===== src/rtl/program_loader.sv =====
// rtl/program_loader.sv - framed byte stream to instruction memory boot loader
// Holds the datapath in reset until a checksum-verified image has been written.
module program_loader #(
  parameter int          MAX_WORDS = 64,
  parameter logic [31:0] BASE_ADDR = 32'h0000_0000,
  parameter logic [7:0]  SYNC_BYTE = 8'hA5
) (
  input  logic        clock,
  input  logic        reset,
  input  logic        byteValid,
  input  logic [7:0]  byteData,
  output logic        byteReady,
  output logic        imemWrite,
  output logic [31:0] imemAddress,
  output logic [31:0] imemData,
  output logic        cpuReset,
  output logic        loadDone,
  output logic        loadError
);

  typedef enum logic [2:0] {
    IDLE, COUNT_LO, COUNT_HI, DATA, CHECK, DONE, ERROR
  } state_t;

  localparam logic [16:0] MAX_COUNT = 17'(MAX_WORDS);

  state_t      state, state_next;
  logic [15:0] word_count;
  logic [15:0] word_index;
  logic [1:0]  lane;
  logic [7:0]  checksum;
  logic [23:0] partial;

  logic        fire;
  logic [15:0] count_full;
  logic        count_bad;
  logic        last_lane;
  logic        last_word;
  logic        ready_next;

  assign fire       = byteValid && byteReady;
  assign count_full = {byteData, word_count[7:0]};
  assign count_bad  = (count_full == 16'd0) || ({1'b0, count_full} > MAX_COUNT);
  assign last_lane  = (lane == 2'd3);
  assign last_word  = ((word_index + 16'd1) == word_count);

  always_comb begin
    state_next = state;
    case (state)
      IDLE:     if (fire && byteData == SYNC_BYTE) state_next = COUNT_LO;
      COUNT_LO: if (fire) state_next = COUNT_HI;
      COUNT_HI: if (fire) state_next = count_bad ? ERROR : DATA;
      DATA:     if (fire && last_lane && last_word) state_next = CHECK;
      CHECK:    if (fire) state_next = (byteData == checksum) ? DONE : ERROR;
      default:  state_next = state;
    endcase
    ready_next = (state_next != DONE) && (state_next != ERROR);
  end

  // Ready is registered from the next state so it never depends on byteValid.
  always_ff @(posedge clock) begin
    if (reset) begin
      state       <= IDLE;
      byteReady   <= 1'b0;
      imemWrite   <= 1'b0;
      imemAddress <= BASE_ADDR;
      imemData    <= 32'd0;
      cpuReset    <= 1'b1;
      loadDone    <= 1'b0;
      loadError   <= 1'b0;
      word_count  <= 16'd0;
      word_index  <= 16'd0;
      lane        <= 2'd0;
      checksum    <= 8'd0;
      partial     <= 24'd0;
    end else begin
      state     <= state_next;
      byteReady <= ready_next;
      imemWrite <= 1'b0;
      cpuReset  <= (state_next != DONE);
      loadDone  <= (state_next == DONE);
      loadError <= (state_next == ERROR);
      case (state)
        IDLE: begin
          word_count <= 16'd0;
          word_index <= 16'd0;
          lane       <= 2'd0;
          checksum   <= 8'd0;
        end
        COUNT_LO: if (fire) word_count[7:0] <= byteData;
        COUNT_HI: if (fire) word_count[15:8] <= byteData;
        DATA: if (fire) begin
          checksum <= checksum ^ byteData;
          lane     <= lane + 2'd1;
          if (last_lane) begin
            imemWrite   <= 1'b1;
            imemData    <= {byteData, partial};
            imemAddress <= BASE_ADDR + {14'd0, word_index, 2'b00};
            word_index  <= word_index + 16'd1;
          end else begin
            partial[{lane, 3'b000} +: 8] <= byteData;
          end
        end
        default: ;
      endcase
    end
  end

endmodule

===== config.mk =====
export PLATFORM = asap7
export DESIGN_NAME = program_loader
export DESIGN_NICKNAME = d
export VERILOG_FILES = /design/src/rtl/program_loader.sv
export SDC_FILE = /design/constraint.sdc
export NUM_CORES = 1
export LEC_CHECK = 0
export ABC_AREA = 1
export BUFFER_PORTS_ARGS = -buffer_cell BUFx2_ASAP7_75t_R
export CAP_MARGIN = 20
export CORE_ASPECT_RATIO = 0.8
export CORE_MARGIN = 1
export CORE_UTILIZATION = 50
export CORNER = TC
export CTS_CLUSTER_SIZE = 24
export DETAILED_ROUTE_END_ITERATION = 10
export PLACE_DENSITY_LB_ADDON = 0.05
export SLEW_MARGIN = 30
export SYNTH_ARGS = -nofsm -noshare
export SYNTH_HDL_FRONTEND = slang
export SYNTH_SLANG_ARGS = --single-unit

===== constraint.sdc =====
# times in ps, capacitances in fF
create_clock -name clock -period 530 [get_ports clock]
set_input_delay 26.5 -clock clock [delete_from_list [all_inputs] [get_ports clock]]
set_output_delay 26.5 -clock clock [all_outputs]
set_load 5 [all_outputs]

==> results of run 1 <==
[cell type report]
type	instances	area, um2
Sequential cell	122	35.6
Fill cell	963	75.4
Tie cell	16	0.700
Multi-Input combinational cell	406	44.4
Clock buffer	26	5.69
Inverter	164	7.28
Tap cell	88	2.57
Clock inverter	5	0.423
Timing Repair Buffer	84	6.34
[sequential cells by signal, summed over array words and instances, names as in the netlist]
| register | flops |
|---|---|
| byteReady | 1 |
| checksum | 8 |
| cpuReset | 1 |
| imemAddress | 16 |
| imemData | 32 |
| imemWrite | 1 |
| lane | 2 |
| loadDone | 1 |
| loadError | 1 |
| partial | 24 |
| state | 3 |
| word_count | 16 |
| word_index | 16 |
[power groups by stage]
stage | combinational [W] | clock, W | sequential (W)
after global routing | 0.0000203 | 0.000359 | 0.000274
after floorplan | 0.0000151 | 0 | 0.000282
after detailed placement | 0.0000169 | 0 | 0.000282
after CTS | 0.0000192 | 0.000349 | 0.000274
final | 0.0000193 | 0.000346 | 0.000274
after global placement | 0.0000168 | 0 | 0.000282
[metal layers]
metal,track usage,up-vias,share of wire
M1,-,2476,-
M2,0.229,3296,0.45
M3,0.161,319,0.43
M4,0.0353,51,0.088
M5,0.0201,0,0.021
M6,0,0,0
M7,0,-,0
[synthesized netlist by cell type (2+ instances only)]
library cell / n / area share
NAND3x1: 11 / 0.019
AO32x1: 15 / 0.019
NOR2x1: 41 / 0.039
AND3x1: 15 / 0.014
NOR3x1: 6 / 0.011
OAI21x1: 18 / 0.023
OA21x2: 102 / 0.11
AND4x1: 6 / 0.0067
OA211x2: 25 / 0.032
AO22x1: 25 / 0.036
AOI21x1: 15 / 0.019
NAND2x1: 46 / 0.044
BUFx2: 47 / 0.038
AND2x2: 36 / 0.035
INVx1: 162 / 0.078
AO21x1: 6 / 0.0058
XOR2x1: 2 / 0.0039
NOR2x2: 5 / 0.0080
DFFHQNx1: 122 / 0.39
XOR2x2: 22 / 0.039
NAND2x2: 6 / 0.0096
[worst paths after layout]
kind	startpoint	to	slack [ps]	depth (start not counted)
worst max-delay path	word_index[0]	cpuReset	92	14
worst min-delay path	reset	byteReady	0.9	4
worst max register to register	word_index[0]	cpuReset	92	14
worst min register to register	partial[11]	imemData[11]	64	2
[critical path: stages (launching register included)]
cell,delay (ps)
DFFHQNx1,79
NOR2x2,41
NAND2x2,28
NOR2x2,34
NAND2x2,26
NOR2x2,18
NAND2x2,19
NAND2x2,12
XOR2x1,26
NAND2x1,18
NOR3x1,21
AOI211x1,42
NOR2x2,23
AND2x4,27
INVx5,6
[per-stage QoR]
| stage | utilization | total power [W] | std cells | hold slack (ps) | instance area, um2 |
|---|---|---|---|---|---|
| 2_1_floorplan | - | 0.000298 | 757 | 37.3 | 91.5 |
| 6_report | 0.577 | 0.000639 | 911 | 0.883 | 103 |
| 3_5_place_dp | 0.535 | 0.000299 | 862 | 56.4 | 95.5 |
| 5_1_grt | 0.577 | 0.000653 | 911 | 0.299 | 103 |
| 4_1_cts | 0.577 | 0.000642 | 911 | 0.833 | 103 |
| 3_3_place_gp | 0.535 | 0.000299 | 862 | 55.2 | 95.5 |
[what timing repair did]
action	CTS	global route
hold buffers	18	0
setup buffers	0	0
hold endpoints to repair	31	0
[cells by family after synthesis]
| logic type | Yosys count |
|---|---|
| buffers and inverters | 213 |
| xor gates and xnor gates | 24 |
| AOI/OAI and AO/OA | 207 |
| and+or+nand+nor | 175 |
| other | 1 |
| DFF | 122 |
==> metrics.csv, run 1 <==
metric,value,unit
switching pwr,0.000131,W
Clock Latency Late Sink,84,ps
register area share after synthesis,0.391,
Syn Std Cell Area,90.9,um2
vias,6142,
unrepaired setup endpoints after global routing,no,
Gate power share,0.030,
xor and xnor area share after synthesis,0.0427,
clk slew on worst S/H paths,14,ps
P&R area growth vs syn,13.3,%
diodes inserted,0,
Fin Setup TNS,0,ps
CP max FO,8,
Layout Skew,5.07,ps
Adder-Cell Fraction of Synth Area,0,
yosys warns,1,
Antenna Nets Post-Route,0,
Crit. End Element,flip-flop,
largest family of logic cells by synthesized area,compound AO/OA/AOI/OAI gates,
top_reg_cell synth,DFFHQNx1,
status,finished clean,
synthesized instance count,742,
CTS Root Cell,BUFx4,
TritonCTS clock tree,done,
number of register bits inferred by synthesis,122,
M4 Wirelength,153,um
Starting Density,0.510,
worst hold path class,input port to flip-flop,
"commonest non-fill, non-tap cell in the layout",INVx1,
Internal,0.000508,W
startpoint types,flip-flop,
crit path time final,438,ps
vias in the first global route,5705,
Switching Share,0.205,
pre-CTS WS,99.4,ps
fraction of final layout cells sized beyond drive strength 1,0.385,
drc violations,0,
Total Routing Usage GR,0.0907,
VDD IR max,2480,uV
max cap viols,0,
Max Transition Viols Final,0,
WP data required,600,ps
grt ovf,0,
clock network fraction of total power,0.541,
initial DRC count,172,
Final Net Count,822,
worst slew pin tran,209,ps
die height,14.1,um
WL M3,753,um
sequential share of power,0.429,
HPWL Detailed,1.21,mm
pin count of the biggest net entering global routing,65,
Post-synth ARST share,0,
CTS buffer count,17,
Die Footprint,240,um2
drt total wl,1.73,mm
row count,44,
Final Hold Fails,0,
post-CTS sizing,0,
Lkg Pwr,107,nW
fin crit share,0.827,
final setup fails,0,
post-synthesis simple-gate area fraction,0.193,
Max Fclk,2280,MHz
PD cells,6210,mW/mm2
wl on M2,788,um
IO buf count,63,
highest-count cells in the layout ignoring fill and taps,"160 x INVx1, 122 x DFFHQNx1, 102 x OA21x2",
Yosys cell types,30,
WS Path Type,flip-flop to flip-flop,
routed len/inst,1.90,um
clock buffer depth,2,
final RePlAce weighted congestion,0.565,
first-pass GRT wire length,2.75,mm
post-synthesis compound-gate area fraction,0.252,
H-tree depth,4,
PnR worst setup slack,91.9,ps
die width,17.1,um
core box area,178,um2
max_slew headroom,0.347,
I/O pin count,80,
CTS sink count,122,
syn_area_per_cell,0.122,um2
drt first pass iters,4,
DR vias/cell,6.74,
"Data arrival, critical path",508,ps
No activity file was read; power rests on OpenSTA's default activity.
==> run 2, diff against run 1 <==
==> constraint.sdc (replaced) <==
# times in ps, capacitances in fF
create_clock -name clock -period 416 [get_ports clock]
set_input_delay 20.8 -clock clock [delete_from_list [all_inputs] [get_ports clock]]
set_output_delay 20.8 -clock clock [all_outputs]
set_load 5 [all_outputs]
==> run 2 against run 1 <==
Net effect: combinational power is 31% higher; worst hold slack improved by 5.2 ps; core utilization rose by 1.3 points; final cell count grew 2.9%; flip-flop and latch count unchanged; critical endpoint unchanged; largest power group unchanged; highest routed layer unchanged.
==> metrics.csv, run 2 (synthesis results as in run 1) <==
metric,value,unit,change
status,finished clean,,
r2r setup slk,18,ps,-74 ps
CP most frequent cell,NAND2x2,,
Final Hold Fails,0,,unchanged
final RePlAce weighted congestion,0.564,,-0.14%
RR Startpoint,word_index[3],,
CP max-delay cell,DFFHQNx1,,
clk slew on worst S/H paths,14,ps,about the same
worst slew pin tran,151,ps,-57.6 ps
WP data required,487,ps,-114 ps
drt first pass iters,4,,unchanged
Lkg Pwr,111,nW,+4.0%
vias,6182,,+0.65%
Placed Cells,871,,+1.0%
clock buffer depth,2,,unchanged
H-tree depth,4,,unchanged
max incr delay on CP,68,ps,-12 ps
Antenna Nets Post-Route,0,,unchanged
CP max FO,7,,-1
fin crit share,0.956,,+0.130
fraction of final layout cells sized beyond drive strength 1,0.409,,+0.0235
Die Footprint,240,um2,unchanged
Worst R2R Path Depth,14,,unchanged
unrepaired setup endpoints after global routing,no,,
Max Fclk,2510,MHz,+10%
PD cells,7540,mW/mm2,+21%
max cap viols,0,,unchanged
Crit. End Element,flip-flop,,
DR vias/cell,6.60,,-2.1%
WP depth,14,,unchanged
Tot Pwr,0.000793,W,+24%
largest reg by FF count,imemData,,
highest-count cells in the layout ignoring fill and taps,"159 x INVx1, 122 x DFFHQNx1, 102 x OA21x2",,
startpoint types,flip-flop,,
row count,44,,unchanged
pin count of the biggest net entering global routing,49,,-25%
initial DRC count,154,,-10%
CTS buffer count,17,,unchanged
Final Net Count,847,,+3.0%
die height,14.1,um,unchanged
VDD IR max,3080,uV,+24%
CTS sink count,122,,unchanged
"Data arrival, critical path",469,ps,-40 ps
Fin Setup TNS,0,ps,unchanged
drt total wl,1.73,mm,about the same
top flop regs,"imemData: 32 flops, partial: 24 flops",,
diodes inserted,0,,unchanged
die width,17.1,um,unchanged
CTS Root Cell,BUFx4,,
CP top delay family,simple AND/OR/NAND/NOR gates,,
Starting Density,0.510,,unchanged
drc violations,0,,unchanged
grt ovf,0,,unchanged
hold slack,6.07,ps,+5.19 ps
WP buf/inv,1,,unchanged
CP startpoint,word_index[3],,
number of flip-flops under the largest register name,32,,unchanged
first-pass GRT wire length,2.76,mm,+0.33%
Layout Skew,5.18,ps,+0.114 ps
I/O pin count,80,,unchanged
Min-Delay Endpoint,word_count[9],,
HPWL Detailed,1.24,mm,+2.6%
Max Transition Viols Final,0,,unchanged
crit path time final,398,ps,-40.2 ps
Worst Hold Launch,byteData[1],,
WS Path Type,flip-flop to flip-flop,,
worst hold path class,input port to flip-flop,,
IO buf count,63,,unchanged
vias in the first global route,5703,,-0.035%
P&R area growth vs syn,15.7,%,
worst-path cell chain,"NOR2x1, NAND2x2, NOR2x2, NAND2x2, NOR2x2, NAND2x2, NAND2x2, XOR2x1, NAND2x1, NOR3x1, AOI211x1, NOR2x2, AND2x4, INVx5",,
Total Routing Usage GR,0.0911,,+0.000449
R2R Path End,cpuReset,,
Hold Crit Depth,4,,unchanged
fin cells,937,,+2.9%
routed len/inst,1.85,um,-2.7%
Clock Latency Late Sink,84,ps,about the same
core box area,178,um2,unchanged
"commonest non-fill, non-tap cell in the layout",INVx1,,
max_slew headroom,0.527,,+0.180
TritonCTS clock tree,done,,
final setup fails,0,,unchanged
[run 2: worst max-delay path by stage]
stage                     slack (ps)       end
after floorplan                   26  cpuReset
after global placement            18  cpuReset
after detailed placement          10  cpuReset
after CTS                          3  cpuReset
after global routing             0.2  cpuReset
final                             18  cpuReset
[run 2: cell type report]
cell class | count | area, um2
flip-flops and latches | 122 | 35.6
inverters | 164 | 7.29
clock inverters | 9 | 1.04
fillers | 957 | 73.2
repair buffers | 109 | 8.50
tie cells | 16 | 0.700
multi-input cells | 406 | 44.5
well taps | 88 | 2.57
clock buffers | 23 | 4.97
[run 2: layer usage]
layer | GRT usage | wire length, um | share of wire | up-vias
M7 | 0 | 0 | 0 | -
M6 | 0 | 0 | 0 | 0
M5 | 0.0229 | 41 | 0.024 | 0
M4 | 0.0353 | 153 | 0.088 | 45
M3 | 0.163 | 772 | 0.45 | 281
M2 | 0.226 | 766 | 0.44 | 3330
M1 | - | - | - | 2526
[run 2: metrics by stage]
stage | cell area [um2] | utilization | setup slack (ps)
4_1_cts | 104 | 0.581 | 3.01
6_report | 105 | 0.590 | 18.1
3_5_place_dp | 96.2 | 0.540 | 10.3
3_3_place_gp | 96.2 | 0.540 | 18.2
2_1_floorplan | 91.5 | - | 26.0
5_1_grt | 105 | 0.590 | 0.206
[run 2: worst min-delay path: cells and delay by family]
kind | cells | cell delay, ps
and+or+nand+nor | 1 | 18
AOI/OAI and AO/OA | 1 | 23
buffers and inverters | 2 | 39
[run 2: where the power goes]
| group | switching [W] | internal [W] |
|---|---|---|
| combinational | 0.0000180 | 0.00000711 |
| sequential | 0.000000126 | 0.000349 |
| clock | 0.000157 | 0.000261 |
| total | 0.000175 | 0.000617 |
[run 2: what timing repair did]
action,in CTS,in global routing
resized for setup,0,4
hold endpoints to repair,31,0
setup buffers,0,14
hold buffers,20,0
endpoints found under the setup margin,0,4
==> run 3, diff against run 2 <==
--- a/config.mk
+++ b/config.mk
@@ -5,7 +5,6 @@
 export SDC_FILE = /design/constraint.sdc
 export NUM_CORES = 1
 export LEC_CHECK = 0
-export ABC_AREA = 1
 export BUFFER_PORTS_ARGS = -buffer_cell BUFx2_ASAP7_75t_R
 export CAP_MARGIN = 20
 export CORE_ASPECT_RATIO = 0.8
==> run 3 against run 2 <==
Net effect: flip-flop and latch count unchanged; die area decreased by 3.9%; core utilization decreased by 1.0 points; combinational power increased by 33%; clock skew decreased by 0.17 ps; critical path type unchanged; clock-buffer cell count increased by 4; clock power increased by 4.8%; sequential share of layout area increased by 2.2 points; critical endpoint is now byteReady; synthesized cell count decreased by 8.1%; largest power group unchanged.
==> metrics.csv, run 3 <==
metric,value,unit,change
DR vias/cell,7.00,,+6.0%
CTS sink count,122,,unchanged
drt first pass iters,4,,unchanged
most frequent cells after synthesis,"122 x DFFHQNx1, 82 x INVx1, 80 x NAND2x1",,
number of flip-flops under the largest register name,32,,unchanged
Lkg Pwr,106,nW,-4.7%
first-pass GRT wire length,2.76,mm,-0.14%
WP data required,492,ps,+5 ps
unrepaired setup endpoints after global routing,no,,
die width,16.7,um,-2.0%
DP Area,91.7,um2,-4.7%
Starting Density,0.509,,-0.000755
IO buf count,63,,unchanged
HPWL Detailed,1.21,mm,-2.1%
routed len/inst,2.05,um,+11%
VDD IR max,3160,uV,+2.5%
CP most frequent cell,OR5x1,,
multi-input combinational cell area,41.9,um2,-5.8%
Crit. End Element,flip-flop,,
largest reg by FF count,imemData,,
Finished Core Util,0.580,,-0.0101
CP max-delay cell,OR5x1,,
Clock Latency Late Sink,82,ps,about the same
top cell type's share of synthesized area,0.410,,+0.0186
Post-synth ARST share,0,,unchanged
pin count of the biggest net entering global routing,60,,+22%
most common cell in the netlist,DFFHQNx1,,
Final Hold Fails,0,,unchanged
CP top delay family,simple AND/OR/NAND/NOR gates,,
worst-path cell chain,"BUFx3, OR5x1, AO21x1, AO22x1, OR5x1, OR5x1, AO21x2, XOR2x1, OA21x2",,
max incr delay on CP,67,ps,about the same
worst hold path class,input port to flip-flop,,
I/O pin count,80,,unchanged
Max Transition Viols Final,0,,unchanged
fill count,894,,-6.6%
fraction of final layout cells sized beyond drive strength 1,0.416,,+0.00707
Antenna Nets Post-Route,0,,unchanged
max cap viols,0,,unchanged
top flop regs,"imemData: 32 flops, partial: 24 flops",,
status,finished clean,,
number of register bits inferred by synthesis,122,,unchanged
syn_area_per_cell,0.127,um2,+3.9%
H-tree depth,4,,unchanged
TritonCTS clock tree,done,,
fin crit share,0.979,,+0.0230
die height,13.8,um,-2.0%
main area contributors after synthesis,"DFFHQNx1 41%, OA211x2 10%, NAND2x1 8.1%",,
clk slew on worst S/H paths,14,ps,about the same
final non-filler cell area,98.8,um2,-6.0%
clock buffer depth,2,,unchanged
yosys warns,1,,unchanged
CTS Root Cell,BUFx4,,
register area share after synthesis,0.410,,+0.0186
synthesized instance count,682,,-8.1%
Die Footprint,231,um2,-3.9%
vias in the first global route,5536,,-2.9%
vias,5919,,-4.3%
drc violations,0,,unchanged
CP max FO,8,,+1
max_slew headroom,0.572,,+0.0445
"commonest non-fill, non-tap cell in the layout",DFFHQNx1,,
Syn Std Cell Area,86.8,um2,-4.5%
P&R area growth vs syn,13.9,%,
Max Fclk,2450,MHz,-2.3%
worst slew pin tran,137,ps,-14.2 ps
crit path time final,407,ps,+9.55 ps
grt ovf,0,,unchanged
"Data arrival, critical path",483,ps,+15 ps
Final Net Count,758,,-11%
final setup fails,0,,unchanged
WP buf/inv,1,,unchanged
startpoint types,flip-flop,,
"area leader, netlist",DFFHQNx1,,
drt total wl,1.74,mm,+0.12%
top_reg_cell synth,DFFHQNx1,,
core box area,171,um2,-4.4%
Layout Skew,5.01,ps,-0.171 ps
diodes inserted,0,,unchanged
CTS buffer count,17,,unchanged
highest-count cells in the layout ignoring fill and taps,"122 x DFFHQNx1, 81 x INVx1, 80 x NAND2x1",,
Total Routing Usage GR,0.0927,,+0.00162
final RePlAce weighted congestion,0.538,,-4.6%
row count,43,,-2.3%
WS Path Type,flip-flop to flip-flop,,
PD cells,8330,mW/mm2,+11%
Yosys cell types,38,,+27%
initial DRC count,175,,+14%
FF/Latch Area,35.6,um2,unchanged
[run 3: cell types whose count changed after synthesis, sizes merged, moves of 13 or more]
cell / change
NOR2: -15
NAND2: +28
OR4: +13
INV: -82
OR2: +17
BUF: +26
XNOR2: +16
XOR2: -14
OA211: +52
OA21: -78
AO32: -13
AO21: +27
AO22: -23
[run 3: path summary, 6_finish.rpt]
check	from	endpoint	slack (ps)	depth (start not counted)
worst max register to register	word_index[0]	byteReady	9	9
worst min-delay path	byteData[3]	partial[11]	6	3
worst min register to register	word_index[15]	word_index[15]	69	1
worst max-delay path	word_index[0]	byteReady	9	9
[run 3: worst min-delay path, delay by kind of cell]
| family | cells | cell delay, ps |
|---|---|---|
| buffers and inverters | 2 | 43 |
| AO/OA/AOI/OAI | 1 | 35 |
[run 3: power breakdown]
part	total (W)	switching (W)	internal, W
sequential	0.000352	0.000000815	0.000351
combinational	0.0000336	0.0000220	0.0000115
clock	0.000438	0.000150	0.000288
total	0.000823	0.000172	0.000651
[run 3: through the flow]
step / setup slack [ps] / hold slack (ps) / total power, W / setup TNS (ps) / instances
final: 8.56 / 6.01 / 0.000823 / 0 / 846
after CTS: 11.4 / 3.80 / 0.000827 / 0 / 843
after global placement: 17.3 / 59.7 / 0.000394 / 0 / 800
after global routing: 0.256 / 1.84 / 0.000840 / 0 / 846
after floorplan: -5.74 / 48.8 / 0.000393 / -10.3 / 697
after detailed placement: 14.9 / 60.4 / 0.000394 / 0 / 800
[run 3: area by class of cell]
class,instances,share of cell area
tap,86,0.0254
clock inverter,5,0.00428
tie,16,0.00708
timing repair buffer,106,0.0853
sequential,122,0.360
inverter,82,0.0364
multi-input combinational,402,0.424
clock buffer,27,0.0574
[run 3: what timing repair did]
item,4_1_cts,5_1_grt
endpoints found under the hold margin,53,0
setup buffers,0,3
hold buffers,11,0
gates resized for setup,0,1
setup endpoints to repair,0,1
[run 3: logic make-up after synthesis]
group           count (synthesis)  share of synthesized area
simple gates                  211                      0.222
buf+inv                       157                      0.106
other cells                     1                   0.000504
xor+xnor                       26                     0.0484
flops                         122                      0.410
compound gates                165                      0.213
[run 3: per-layer routing]
layer | up-vias | track usage | wire (um)
M1 | 2363 | - | -
M2 | 3211 | 0.229 | 746
M3 | 300 | 0.169 | 789
M4 | 45 | 0.0332 | 166
M5 | 0 | 0.0241 | 33
M6 | 0 | 0 | 0
M7 | - | 0 | 0
